==> config.mk <==
export PLATFORM = ihp-sg13g2
export DESIGN_NAME = mem_port_arbiter
export DESIGN_NICKNAME = d
export VERILOG_FILES = /design/src/rtl/mem_port_arbiter.sv
export SDC_FILE = /design/constraint.sdc
export NUM_CORES = 1
export LEC_CHECK = 0
export BUFFER_PORTS_ARGS = -buffer_cell sg13g2_buf_1
export CAP_MARGIN = 15
export CORE_MARGIN = 35
export CORE_UTILIZATION = 50
export DETAILED_ROUTE_END_ITERATION = 16
export PLACE_DENSITY = 0.88
export SLEW_MARGIN = 0
export SYNTH_ARGS = -nofsm -noshare
export SYNTH_HDL_FRONTEND = slang
export SYNTH_SLANG_ARGS = --single-unit
==> constraint.sdc <==
create_clock -name clk -period 1.7 [get_ports clk]
set_input_delay 0.255 -clock clk [delete_from_list [all_inputs] [get_ports clk]]
set_output_delay 0.255 -clock clk [all_outputs]
set_load 0.05 [all_outputs]
==> src/rtl/mem_port_arbiter.sv <==
// Single-port memory arbiter between the CPU memory stage (C) and a DMA/loader (D).
// One transaction at a time: IDLE -> ACCESS -> WAIT (reads) -> DONE -> IDLE.
module mem_port_arbiter #(
  parameter int ADDR_W     = 32,
  parameter int DATA_W     = 32,
  parameter int MEM_LAT    = 1,
  parameter int STARVE_MAX = 4
) (
  input  logic              clk,
  input  logic              reset,
  input  logic              cpu_req,
  input  logic              cpu_we,
  input  logic [ADDR_W-1:0] cpu_addr,
  input  logic [DATA_W-1:0] cpu_wdata,
  output logic              cpu_ack,
  output logic [DATA_W-1:0] cpu_rdata,
  input  logic              dma_req,
  input  logic              dma_we,
  input  logic [ADDR_W-1:0] dma_addr,
  input  logic [DATA_W-1:0] dma_wdata,
  output logic              dma_ack,
  output logic [DATA_W-1:0] dma_rdata,
  output logic              mem_read,
  output logic              mem_write,
  output logic [ADDR_W-1:0] mem_addr,
  output logic [DATA_W-1:0] mem_wdata,
  input  logic [DATA_W-1:0] mem_rdata,
  output logic              busy,
  output logic              owner
);

  localparam int LAT_W = 3;
  localparam int SC_W  = $clog2(STARVE_MAX + 1);

  typedef enum logic [1:0] {IDLE, ACCESS, WAIT, DONE} state_t;

  state_t            state_q, state_d;
  logic [LAT_W-1:0]  lat_cnt_q, lat_cnt_d;
  logic [SC_W-1:0]   starve_cnt_q, starve_cnt_d;
  logic              we_q, we_d;
  logic              owner_q, owner_d;
  logic [ADDR_W-1:0] addr_q, addr_d;
  logic [DATA_W-1:0] wdata_q, wdata_d;
  logic [DATA_W-1:0] cpu_rdata_q, cpu_rdata_d;
  logic [DATA_W-1:0] dma_rdata_q, dma_rdata_d;
  logic              dma_wins;

  // DMA only beats a pending CPU request once the CPU has starved it long enough.
  assign dma_wins = dma_req && (!cpu_req || (starve_cnt_q == SC_W'(STARVE_MAX)));

  always_comb begin
    state_d      = state_q;
    lat_cnt_d    = lat_cnt_q;
    starve_cnt_d = starve_cnt_q;
    we_d         = we_q;
    owner_d      = owner_q;
    addr_d       = addr_q;
    wdata_d      = wdata_q;
    cpu_rdata_d  = cpu_rdata_q;
    dma_rdata_d  = dma_rdata_q;
    case (state_q)
      IDLE: begin
        if (!dma_req) starve_cnt_d = '0;
        if (cpu_req || dma_req) begin
          state_d = ACCESS;
          owner_d = dma_wins;
          if (dma_wins) begin
            we_d         = dma_we;
            addr_d       = dma_addr;
            wdata_d      = dma_wdata;
            starve_cnt_d = '0;
          end else begin
            we_d    = cpu_we;
            addr_d  = cpu_addr;
            wdata_d = cpu_wdata;
            if (dma_req && (starve_cnt_q != SC_W'(STARVE_MAX)))
              starve_cnt_d = starve_cnt_q + 1'b1;
          end
        end
      end
      ACCESS: begin
        if (we_q) begin
          state_d = DONE;
        end else begin
          state_d   = WAIT;
          lat_cnt_d = LAT_W'(MEM_LAT);
        end
      end
      WAIT: begin
        lat_cnt_d = lat_cnt_q - 1'b1;
        if (lat_cnt_q == LAT_W'(1)) begin
          state_d = DONE;
          if (owner_q) dma_rdata_d = mem_rdata;
          else         cpu_rdata_d = mem_rdata;
        end
      end
      DONE:    state_d = IDLE;
      default: state_d = IDLE;
    endcase
  end

  always_ff @(posedge clk) begin
    if (reset) begin
      state_q      <= IDLE;
      lat_cnt_q    <= '0;
      starve_cnt_q <= '0;
      we_q         <= 1'b0;
      owner_q      <= 1'b0;
      addr_q       <= '0;
      wdata_q      <= '0;
      cpu_rdata_q  <= '0;
      dma_rdata_q  <= '0;
    end else begin
      state_q      <= state_d;
      lat_cnt_q    <= lat_cnt_d;
      starve_cnt_q <= starve_cnt_d;
      we_q         <= we_d;
      owner_q      <= owner_d;
      addr_q       <= addr_d;
      wdata_q      <= wdata_d;
      cpu_rdata_q  <= cpu_rdata_d;
      dma_rdata_q  <= dma_rdata_d;
    end
  end

  assign mem_read  = (state_q == ACCESS) && !we_q;
  assign mem_write = (state_q == ACCESS) && we_q;
  assign mem_addr  = addr_q;
  assign mem_wdata = wdata_q;
  assign cpu_ack   = (state_q == DONE) && !owner_q;
  assign dma_ack   = (state_q == DONE) && owner_q;
  assign cpu_rdata = cpu_rdata_q;
  assign dma_rdata = dma_rdata_q;
  assign busy      = (state_q != IDLE);
  assign owner     = owner_q;

endmodule

==> impl_metrics.json, run 1 <==
{
  "routed_wl_um": 36800,
  "coreArea_um2": 23600,
  "postCtsSetupRepairBufs": 0,
  "min_path_type": "in2reg",
  "clock_path_buffers": 3,
  "relSlewSlack_pct": 83.9,
  "drt_iter0_markers": 454,
  "vias": 6639,
  "rsz0062_at_grt": "false",
  "multi_input_area_um2": 4330,
  "seq_area_um2": 6760,
  "startpoint_type": "flip-flop",
  "layout-drive-gt1-share_pct": 10.5,
  "cp.required_ns": 1.90,
  "drc": 0,
  "avgSynthCellArea_um2": 16.9,
  "slowest_stage": "dfrbpq_1",
  "reg2reg_depth": 8,
  "r2r-end": "mem_wdata[1]$_SDFFE_PP0P_",
  "p_leak_nw": 523,
  "ctsHoldBuffers": 0,
  "nWellTaps": 0,
  "tns_ns": 0,
  "grt_overflow": 0,
  "htreeDepth": 5,
  "synth_top_area_cell": "dfrbpq_1",
  "period_share_pct": 84.8,
  "synth_area_leaders": "dfrbpq_1 55%, nand2_1 9.9%, a221oi_1 7.7%",
  "synthCells": 720,
  "endpoint": "mem_wdata[1]$_SDFFE_PP0P_",
  "die_height_um": 226,
  "ant_nets": 0,
  "antenna_cells": 0,
  "period_needed_ns": 1.44,
  "reg2reg_slack_ns": 0.26,
  "syn-cell-area_um2": 12200,
  "drv_cap": 0,
  "rows": 40,
  "ir_drop_uv": 8210,
  "ys_ff_latch": 138,
  "yosysWarnings": 1,
  "firstDrtPassIters": 4,
  "fillers": 1064,
  "antenna_found_initial": 0,
  "boundaryPins": 300,
  "clkLatencyLatePin_ns": 0.38,
  "skew_ns": 0.0185,
  "cts-buffers-inserted": 49,
  "critPathCaptureType": "flip-flop",
  "cts_tree": "done",
  "grt_pass1_wl_um": 53900,
  "synth.top_cell.area_share_pct": 55.5,
  "die-area_um2": 51100,
  "report.final.slew_viol_count": 0,
  "die_w_um": 226,
  "power.density_nw_per_um2": 610,
  "cts.sinks": 138,
  "start_util_pct": 51.7,
  "critPathLaunch": "state_q[0]$_SDFFE_PP0P_",
  "dp_hpwl_um": 30500,
  "ys_seq_area_share_pct": 55.5,
  "wl_per_cell_um": 29.6,
  "critPathMostFrequentCell": "buf_1",
  "slowest_delay_ns": 0.24,
  "grt_max_degree": 17,
  "cp_cell_sequence": "buf_1, nor2_2, o21ai_1, buf_8, buf_1, buf_1, a21oi_1, a221oi_1",
  "ys_types": 29,
  "reg2reg_from": "state_q[0]$_SDFFE_PP0P_",
  "status": "complete, but fails checks",
  "vias_per_cell": 5.35,
  "drv_fanout": 1,
  "violations": "max-fanout violations",
  "area_growth_syn_to_layout_pct": 39.4,
  "final_hold_viol_count": 0,
  "clk_pin_slew_worst_paths_ns": 0.02,
  "cts-root-buf": "buf_8",
  "cts_resized": 0,
  "place_area_um2": 15400,
  "finalNetCount": 1400,
  "fmax_ghz": 0.694,
  "finish.instance_area_um2": 17000,
  "finalSetupViolations": 0,
  "port_buffers": 299,
  "grt_usage_pct": 9.44,
  "worstPathArrival_ns": 1.64,
  "worst_pin_slew_ns": 0.402,
  "grt_pass1_vias": 7079,
  "crit_type": "reg2reg",
  "gp_congestion": 0.635,
  "critPathMaxFanout": 8
}
per-layer routing:
| metal | global-route usage (%) | wire (um) | vias up |
|---|---|---|---|
| Metal1 | - | - | 3441 |
| Metal2 | 21.6 | 17600 | 2995 |
| Metal3 | 16.5 | 18100 | 203 |
| Metal4 | 0.0753 | 1040 | 0 |
| Metal5 | 0 | 0 | - |
per-stage QoR:
step           hold WS [ns]  setup slack, ns  utilization [%]  power [mW]  std cells
4_1_cts              0.0342            0.221             72.1        10.4       1242
6_report             0.0520            0.259             72.1        10.4       1242
2_1_floorplan         0.297            0.494                -        5.94        857
3_3_place_gp          0.284            0.242             65.4        6.37       1183
5_1_grt             0.00370           0.0692             72.1        10.7       1242
3_5_place_dp          0.289            0.191             65.4        6.41       1183
registers in the layout, summed over array words and instances, names as in the netlist:
name / flops
cpu_rdata: 32
dma_rdata: 32
lat_cnt_q: 3
mem_addr: 32
mem_wdata: 32
owner: 1
starve_cnt_q: 3
state_q: 2
we_q: 1
layout by cell type, fill, tap and decap left out, types with 12 or more instances in the layout:
master | netlist | final
a21oi_1 | 104 | 104
dfrbpq_1 | 138 | 138
a221oi_1 | 65 | 65
nor2_1 | 13 | 13
buf_16 | 2 | 16
a21oi_2 | 30 | 30
nand2_1 | 166 | 166
buf_2 | 26 | 12
nand2_2 | 30 | 30
buf_1 | 30 | 375
tiehi | 1 | 138
buf_8 | 4 | 38
inv_1 | 70 | 80
cells in the mapped netlist:
library cell / instances
buf_1: 30
buf_8: 4
tiehi: 1
inv_1: 70
or4_1: 1
a21oi_2: 30
nor3_1: 7
and4_1: 1
a22oi_1: 3
a21oi_1: 104
nand2_1: 166
o21ai_1: 5
xnor2_1: 1
dfrbpq_1: 138
nor2_2: 1
nand2b_1: 1
buf_4: 5
buf_2: 26
nand3_1: 1
nand2_2: 30
a221oi_1: 65
and3_1: 1
nand4_1: 2
nand2b_2: 1
buf_16: 2
nor2_1: 13
nor2b_1: 8
a21o_1: 2
nor4_2: 1
report_power, final:
part | switching, mW | total [mW] | internal [mW]
Clock | 1.17 | 3.98 | 2.80
Combinational | 1.09 | 1.50 | 0.408
Sequential | 0.114 | 4.90 | 4.79
Total | 2.37 | 10.4 | 8.00
area by class of cell:
type,instances,area share [%]
inverter,70,2.24
clock buffer,49,8.85
tie,138,5.89
sequential,138,39.8
multi-input combinational,444,25.5
timing repair buffer,393,17.4
clock inverter,10,0.320
how the worst min path moves through the flow:
| stage | from | to | slack (ns) | cells past startpoint |
|---|---|---|---|---|
| floorplan | starve_cnt_q[2]$_SDFFE_PP0P_ | starve_cnt_q[2]$_SDFFE_PP0P_ | 0.30 | 2 |
| global placement | dma_rdata[4]$_SDFFE_PP0P_ | dma_rdata[4]$_SDFFE_PP0P_ | 0.28 | 2 |
| detailed placement | dma_rdata[21]$_SDFFE_PP0P_ | dma_rdata[21]$_SDFFE_PP0P_ | 0.29 | 2 |
| CTS | cpu_wdata[3] | mem_wdata[3]$_SDFFE_PP0P_ | 0.03 | 3 |
| global route | mem_rdata[6] | cpu_rdata[6]$_SDFFE_PP0P_ | 0.004 | 3 |
| finish | cpu_wdata[3] | mem_wdata[3]$_SDFFE_PP0P_ | 0.05 | 3 |
cell families after synthesis:
logic type | synth area share (%)
buf+inv | 8.96
other cells | 0.0595
simple gates | 15.5
xor+xnor | 0.119
flops | 55.5
compound gates | 19.9
critical path: cells and delay by family (launching register included):
family | cells | cell delay [ns]
buffers and inverters | 4 | 0.58
AO/OA/AOI/OAI | 3 | 0.39
flip-flops | 1 | 0.24
AND/OR/NAND/NOR | 1 | 0.08
Note: power is estimated with default switching activity, not from simulation.
==> run 2, diff against run 1 <==
--- a/config.mk
+++ b/config.mk
@@ -8,9 +8,9 @@
 export BUFFER_PORTS_ARGS = -buffer_cell sg13g2_buf_1
 export CAP_MARGIN = 15
 export CORE_MARGIN = 35
-export CORE_UTILIZATION = 50
+export CORE_UTILIZATION = 45
 export DETAILED_ROUTE_END_ITERATION = 16
-export PLACE_DENSITY = 0.88
+export PLACE_DENSITY = 0.84
 export SLEW_MARGIN = 0
 export SYNTH_ARGS = -nofsm -noshare
 export SYNTH_HDL_FRONTEND = slang
==> constraint.sdc (replaced) <==
create_clock -name clk -period 1.2 [get_ports clk]
set_input_delay 0.18 -clock clk [delete_from_list [all_inputs] [get_ports clk]]
set_output_delay 0.18 -clock clk [all_outputs]
set_load 0.05 [all_outputs]
==> impl_metrics.json, run 2 (synthesis results as in run 1) <==
{
  "status": "complete, but fails checks",
  "violations": "max-fanout violations",
  "area_growth_syn_to_layout_pct": 57.6,
  "drv_cap": 0,
  "ant_nets": 0,
  "slowest_stage": "a221oi_1",
  "drc": 0,
  "power.density_nw_per_um2": 797,
  "clock_path_buffers": 3,
  "grt_pass1_wl_um": 62500,
  "grt_overflow": 0,
  "highest_layer": "Metal5",
  "cts-buffers-inserted": 49,
  "cp.required_ns": 1.39,
  "final_hold_viol_count": 0,
  "cts-root-buf": "buf_8",
  "gp_congestion": 0.639,
  "critPathMaxFanout": 8,
  "slowest_delay_ns": 0.22,
  "hold_ws_ns": 0.0220,
  "cp_cell_sequence": "nor2b_2, a21o_2, buf_8, buf_1, a21oi_1, a221oi_1",
  "dp_hpwl_um": 31200,
  "boundaryPins": 300,
  "critPathCaptureType": "flip-flop",
  "reg2reg_slack_ns": 0.008,
  "layout-drive-gt1-share_pct": 14.4,
  "grt_max_degree": 17,
  "worst_pin_slew_ns": 0.296,
  "layout_commonest_cell": "buf_1",
  "startpoint_type": "flip-flop",
  "die-area_um2": 55000,
  "drt_iter0_markers": 616,
  "wl_per_cell_um": 32.9,
  "grt_pass1_vias": 7749,
  "vias": 7640,
  "cts.sinks": 138,
  "firstDrtPassIters": 5,
  "clkLatencyLatePin_ns": 0.37,
  "nWellTaps": 0,
  "fmax_ghz": 0.839,
  "layout_common_cells": "345 x buf_1, 165 x nand2_1, 138 x tiehi",
  "start_util_pct": 46.8,
  "rows": 42,
  "vias_per_cell": 5.66,
  "relSlewSlack_pct": 88.2,
  "critPathBufInv": 2,
  "ir_drop_uv": 12700,
  "finalSetupViolations": 0,
  "routed_wl_um": 44300,
  "drv_fanout": 1,
  "worstPathArrival_ns": 1.39,
  "crit_type": "reg2reg",
  "htreeDepth": 5,
  "cts_tree": "done",
  "clk_pin_slew_worst_paths_ns": 0.03,
  "die_w_um": 235,
  "port_buffers": 299,
  "place_ws_ns": -0.118,
  "min_path_type": "in2reg",
  "rsz0062_at_grt": "true",
  "setup_ws_ns": 0.00797,
  "report.final.slew_viol_count": 0,
  "antenna_cells": 0,
  "dr_wl_metal4_um": 2540,
  "skew_ns": 0.00758,
  "die_height_um": 235,
  "grt_usage_pct": 10.3,
  "metal3_length_um": 20100,
  "cp_top_family": "compound AO/OA/AOI/OAI gates",
  "coreArea_um2": 26100,
  "fillers": 1040,
  "p_leak_nw": 607,
  "finalNetCount": 1507,
  "period_needed_ns": 1.19,
  "metal2Wirelength_um": 21600,
  "antenna_found_initial": 0,
  "period_share_pct": 99.3
}
-- run 2: cell count changes in the layout (fill, tap and decap cells not counted), sizes merged --
cell,before,now
buf,442,461
dlygate4sd3,0,88
-- run 2: through the flow --
stage	power, mW	area (um2)	setup TNS [ns]	cells	utilization [%]
4_1_cts	15.1	19000	-0.00116	1346	73.1
5_1_grt	15.8	19200	-0.117	1349	73.7
6_report	15.3	19200	0	1349	73.7
2_1_floorplan	8.42	13200	0	857	-
3_5_place_dp	9.21	15900	-0.915	1195	61.1
3_3_place_gp	9.15	15900	0	1194	61.1
-- run 2: where the power goes --
| group | internal [mW] | switching, mW |
|---|---|---|
| Clock | 3.97 | 1.70 |
| Sequential | 6.78 | 0.176 |
| Combinational | 0.959 | 1.72 |
| Total | 11.7 | 3.60 |
-- run 2: what timing repair did --
| action | 4_1_cts | 5_1_grt |
|---|---|---|
| hold buffers | 88 | 0 |
| hold endpoints to repair | 108 | 0 |
| setup buffers | 4 | 3 |
| pin swaps | 1 | 7 |
| gates resized for setup | 21 | 30 |
| setup endpoints to repair | 14 | 38 |
-- run 2: final timing paths --
check	from	to	depth (start not counted)
worst min-delay path	mem_rdata[30]	cpu_rdata[30]$_SDFFE_PP0P_	3
worst max register to register	starve_cnt_q[2]$_SDFFE_PP0P_	mem_addr[31]$_SDFFE_PP0P_	6
worst max-delay path	starve_cnt_q[2]$_SDFFE_PP0P_	mem_addr[31]$_SDFFE_PP0P_	6
worst min register to register	dma_rdata[9]$_SDFFE_PP0P_	dma_rdata[9]$_SDFFE_PP0P_	2
-- run 2: area by class of cell --
cell class	count	area (um2)	share of cell area [%]
flip-flops and latches	138	6770	35.2
repair buffers	500	5140	26.7
multi-input cells	444	4370	22.7
clock buffers	49	1500	7.83
tie cells	138	1000	5.21
inverters	70	385	2.00
clock inverters	10	54.4	0.283
-- run 2: routing by layer --
layer | vias up | track usage (%)
Metal5 | - | 0
Metal2 | 3549 | 24.8
Metal3 | 405 | 16.7
Metal1 | 3668 | -
Metal4 | 18 | 0.482
-- run 2: worst register-to-register path, stage delays in order (launching register included) --
cell and delay [ns]:
dfrbpq_1 0.20, nor2b_2 0.14, a21o_2 0.17, buf_8 0.10, buf_1 0.08, a21oi_1 0.11, a221oi_1 0.22
==> run 3, diff against run 2 <==
--- a/config.mk
+++ b/config.mk
@@ -5,12 +5,13 @@
 export SDC_FILE = /design/constraint.sdc
 export NUM_CORES = 1
 export LEC_CHECK = 0
+export ABC_AREA = 1
 export BUFFER_PORTS_ARGS = -buffer_cell sg13g2_buf_1
 export CAP_MARGIN = 15
 export CORE_MARGIN = 35
-export CORE_UTILIZATION = 45
+export CORE_UTILIZATION = 47
 export DETAILED_ROUTE_END_ITERATION = 16
-export PLACE_DENSITY = 0.84
+export PLACE_DENSITY = 0.85
 export SLEW_MARGIN = 0
 export SYNTH_ARGS = -nofsm -noshare
 export SYNTH_HDL_FRONTEND = slang
==> impl_metrics.json, run 3 <==
{
  "worstPathArrival_ns": 0.94,
  "ys.flop_type": "dfrbpq_1",
  "layout_commonest_cell": "buf_1",
  "drv_cap": 0,
  "cts.sinks": 138,
  "period_needed_ns": 1.12,
  "antenna_cells": 0,
  "dp_hpwl_um": 32800,
  "avgSynthCellArea_um2": 15.1,
  "drt_iter0_markers": 422,
  "ant_nets": 0,
  "clkLatencyLatePin_ns": 0.37,
  "skew_ns": 0.00598,
  "period_share_pct": 93.6,
  "rows": 44,
  "yosysMostFrequentCell": "dfrbpq_1",
  "area_growth_syn_to_layout_pct": 37.5,
  "grt_overflow": 0,
  "violations": "max-fanout violations",
  "layout_common_cells": "372 x buf_1, 144 x inv_1, 138 x tiehi",
  "synth.top_cell.area_share_pct": 49.5,
  "status": "complete, but fails checks",
  "finalNetCount": 1618,
  "vias_per_cell": 5.01,
  "ctsHoldBuffers": 0,
  "synth_area_leaders": "dfrbpq_1 50%, nand2_1 7.1%, a21oi_1 6.3%",
  "power_frac_comb_pct": 18.4,
  "pwr-share-clk_pct": 36.3,
  "switching_power_mw": 3.72,
  "crit_type": "reg2out",
  "layout-drive-gt1-share_pct": 13.6,
  "seqPwrFrac_pct": 45.3,
  "clock_path_buffers": 3,
  "report.final.slew_viol_count": 0,
  "cell_internal_pwr_mw": 11.8,
  "switching_share_pct": 24.0,
  "min_path_type": "in2reg",
  "firstDrtPassIters": 4,
  "ys_seq_area_share_pct": 49.5,
  "cts_tree": "done",
  "ir_drop_uv": 8370,
  "port_buffers": 299,
  "gp_congestion": 0.620,
  "worst_pin_slew_ns": 0.307,
  "ys_ff_latch": 138,
  "finalSetupViolations": 0,
  "synth_top_area_cell": "dfrbpq_1",
  "wl_per_cell_um": 26.4,
  "nWellTaps": 0,
  "synth_common_cells": "138 x dfrbpq_1, 136 x inv_1, 134 x nand2_1",
  "boundaryPins": 300,
  "drv_fanout": 1,
  "coreArea_um2": 28300,
  "vias": 7309,
  "die_height_um": 240,
  "yosysWarnings": 1,
  "htreeDepth": 5,
  "fillers": 1388,
  "cts-root-buf": "buf_8",
  "syn-cell-area_um2": 13600,
  "antenna_found_initial": 0,
  "fmax_ghz": 0.890,
  "synthCells": 902,
  "power.density_nw_per_um2": 826,
  "cp.required_ns": 1.02,
  "start_util_pct": 48.3,
  "die-area_um2": 57800,
  "die_w_um": 240,
  "final_hold_viol_count": 0,
  "fin_cells": 1460,
  "grt_usage_pct": 8.61,
  "placedCellCount": 1395,
  "critPathCaptureType": "output port",
  "clk_pin_slew_worst_paths_ns": 0.02,
  "p_leak_nw": 723,
  "relSlewSlack_pct": 87.7,
  "cts-buffers-inserted": 49,
  "critPathMaxFanout": 4,
  "grt_pass1_wl_um": 55500,
  "routed_wl_um": 38600,
  "ys_types": 25,
  "tns_ns": 0,
  "grt_pass1_vias": 7348,
  "drc": 0,
  "startpoint_type": "flip-flop",
  "grt_max_degree": 17
}
[run 3: cell count changes in the layout (fill, tap and decap cells not counted), moves of 7 or more]
cell	delta
dlygate4sd3_1	-88
nor2b_1	+85
nand3_1	+67
inv_1	+66
a221oi_1	-65
o21ai_1	+63
nor2b_2	+38
nand2_1	-32
buf_8	-28
nand2_2	-28
buf_1	+27
buf_4	+11
a21oi_2	+8
a21oi_1	-7
[run 3: timing repair]
item / CTS / global route
pin swaps: 0 / 1
endpoints found under the setup margin: 5 / 32
gates resized for setup: 14 / 8
setup buffers: 0 / 6
[run 3: metrics by stage]
stage          setup WS, ns  hold slack (ns)  power, mW  util [%]  cell area, um2
5_1_grt            -0.00148          0.00705       16.0      66.4           18800
4_1_cts            -0.00357          0.00325       15.5      66.1           18700
6_report             0.0766           0.0349       15.5      66.4           18800
2_1_floorplan        0.0147            0.283       9.08         -           14600
3_3_place_gp         0.0885            0.273       9.77      60.4           17100
3_5_place_dp         0.0558            0.276       9.85      60.4           17100
[run 3: power groups by stage]
| stage | Clock, mW | Combinational [mW] | Sequential, mW |
|---|---|---|---|
| finish | 5.62 | 2.85 | 7.02 |
| global route | 5.89 | 3.08 | 7.06 |
| CTS | 5.67 | 2.83 | 7.02 |
| detailed placement | 0 | 2.78 | 7.07 |
| global placement | 0 | 2.73 | 7.05 |
| floorplan | 0 | 1.35 | 7.73 |
[run 3: path summary, 6_finish.rpt]
path | depth (start not counted) | start | slack [ns] | end
worst max-delay path | 3 | state_q[0]$_SDFFE_PP0P_ | 0.08 | mem_read
worst min-delay path | 3 | mem_rdata[4] | 0.03 | dma_rdata[4]$_SDFFE_PP0P_
worst max register to register | 9 | state_q[1]$_SDFFE_PP0P_ | 0.08 | mem_addr[29]$_SDFFE_PP0P_
worst min register to register | 2 | cpu_rdata[2]$_SDFFE_PP0P_ | 0.28 | cpu_rdata[2]$_SDFFE_PP0P_
[run 3: cell type report]
class | count | area (um2) | share of cell area, %
flip-flops and latches | 138 | 6760 | 36.0
clock buffers | 49 | 1500 | 8.02
multi-input cells | 559 | 5220 | 27.8
tie cells | 138 | 1000 | 5.34
repair buffers | 428 | 3450 | 18.4
inverters | 138 | 766 | 4.08
clock inverters | 10 | 54.4 | 0.290
[run 3: routing by layer]
layer | wire length [um] | global-route usage (%) | up-vias | share of wire, %
Metal1 | - | - | 3909 | -
Metal2 | 19500 | 20.8 | 3243 | 51
Metal3 | 18100 | 14.3 | 157 | 47
Metal4 | 938 | 0 | 0 | 2.4
Metal5 | 0 | 0 | - | 0
[run 3: worst max-delay path, cell delays in order (launching register included)]
cell	delay (ns)
dfrbpq_2	0.21
inv_2	0.05
nor3_2	0.17
buf_8	0.14
[run 3: cells by family after synthesis]
group | share of synthesized area, %
AO/OA/AOI/OAI | 15.1
XOR/XNOR | 0.213
buffers and inverters | 12.3
flip-flops | 49.5
other | 0.0532
AND/OR/NAND/NOR | 22.9
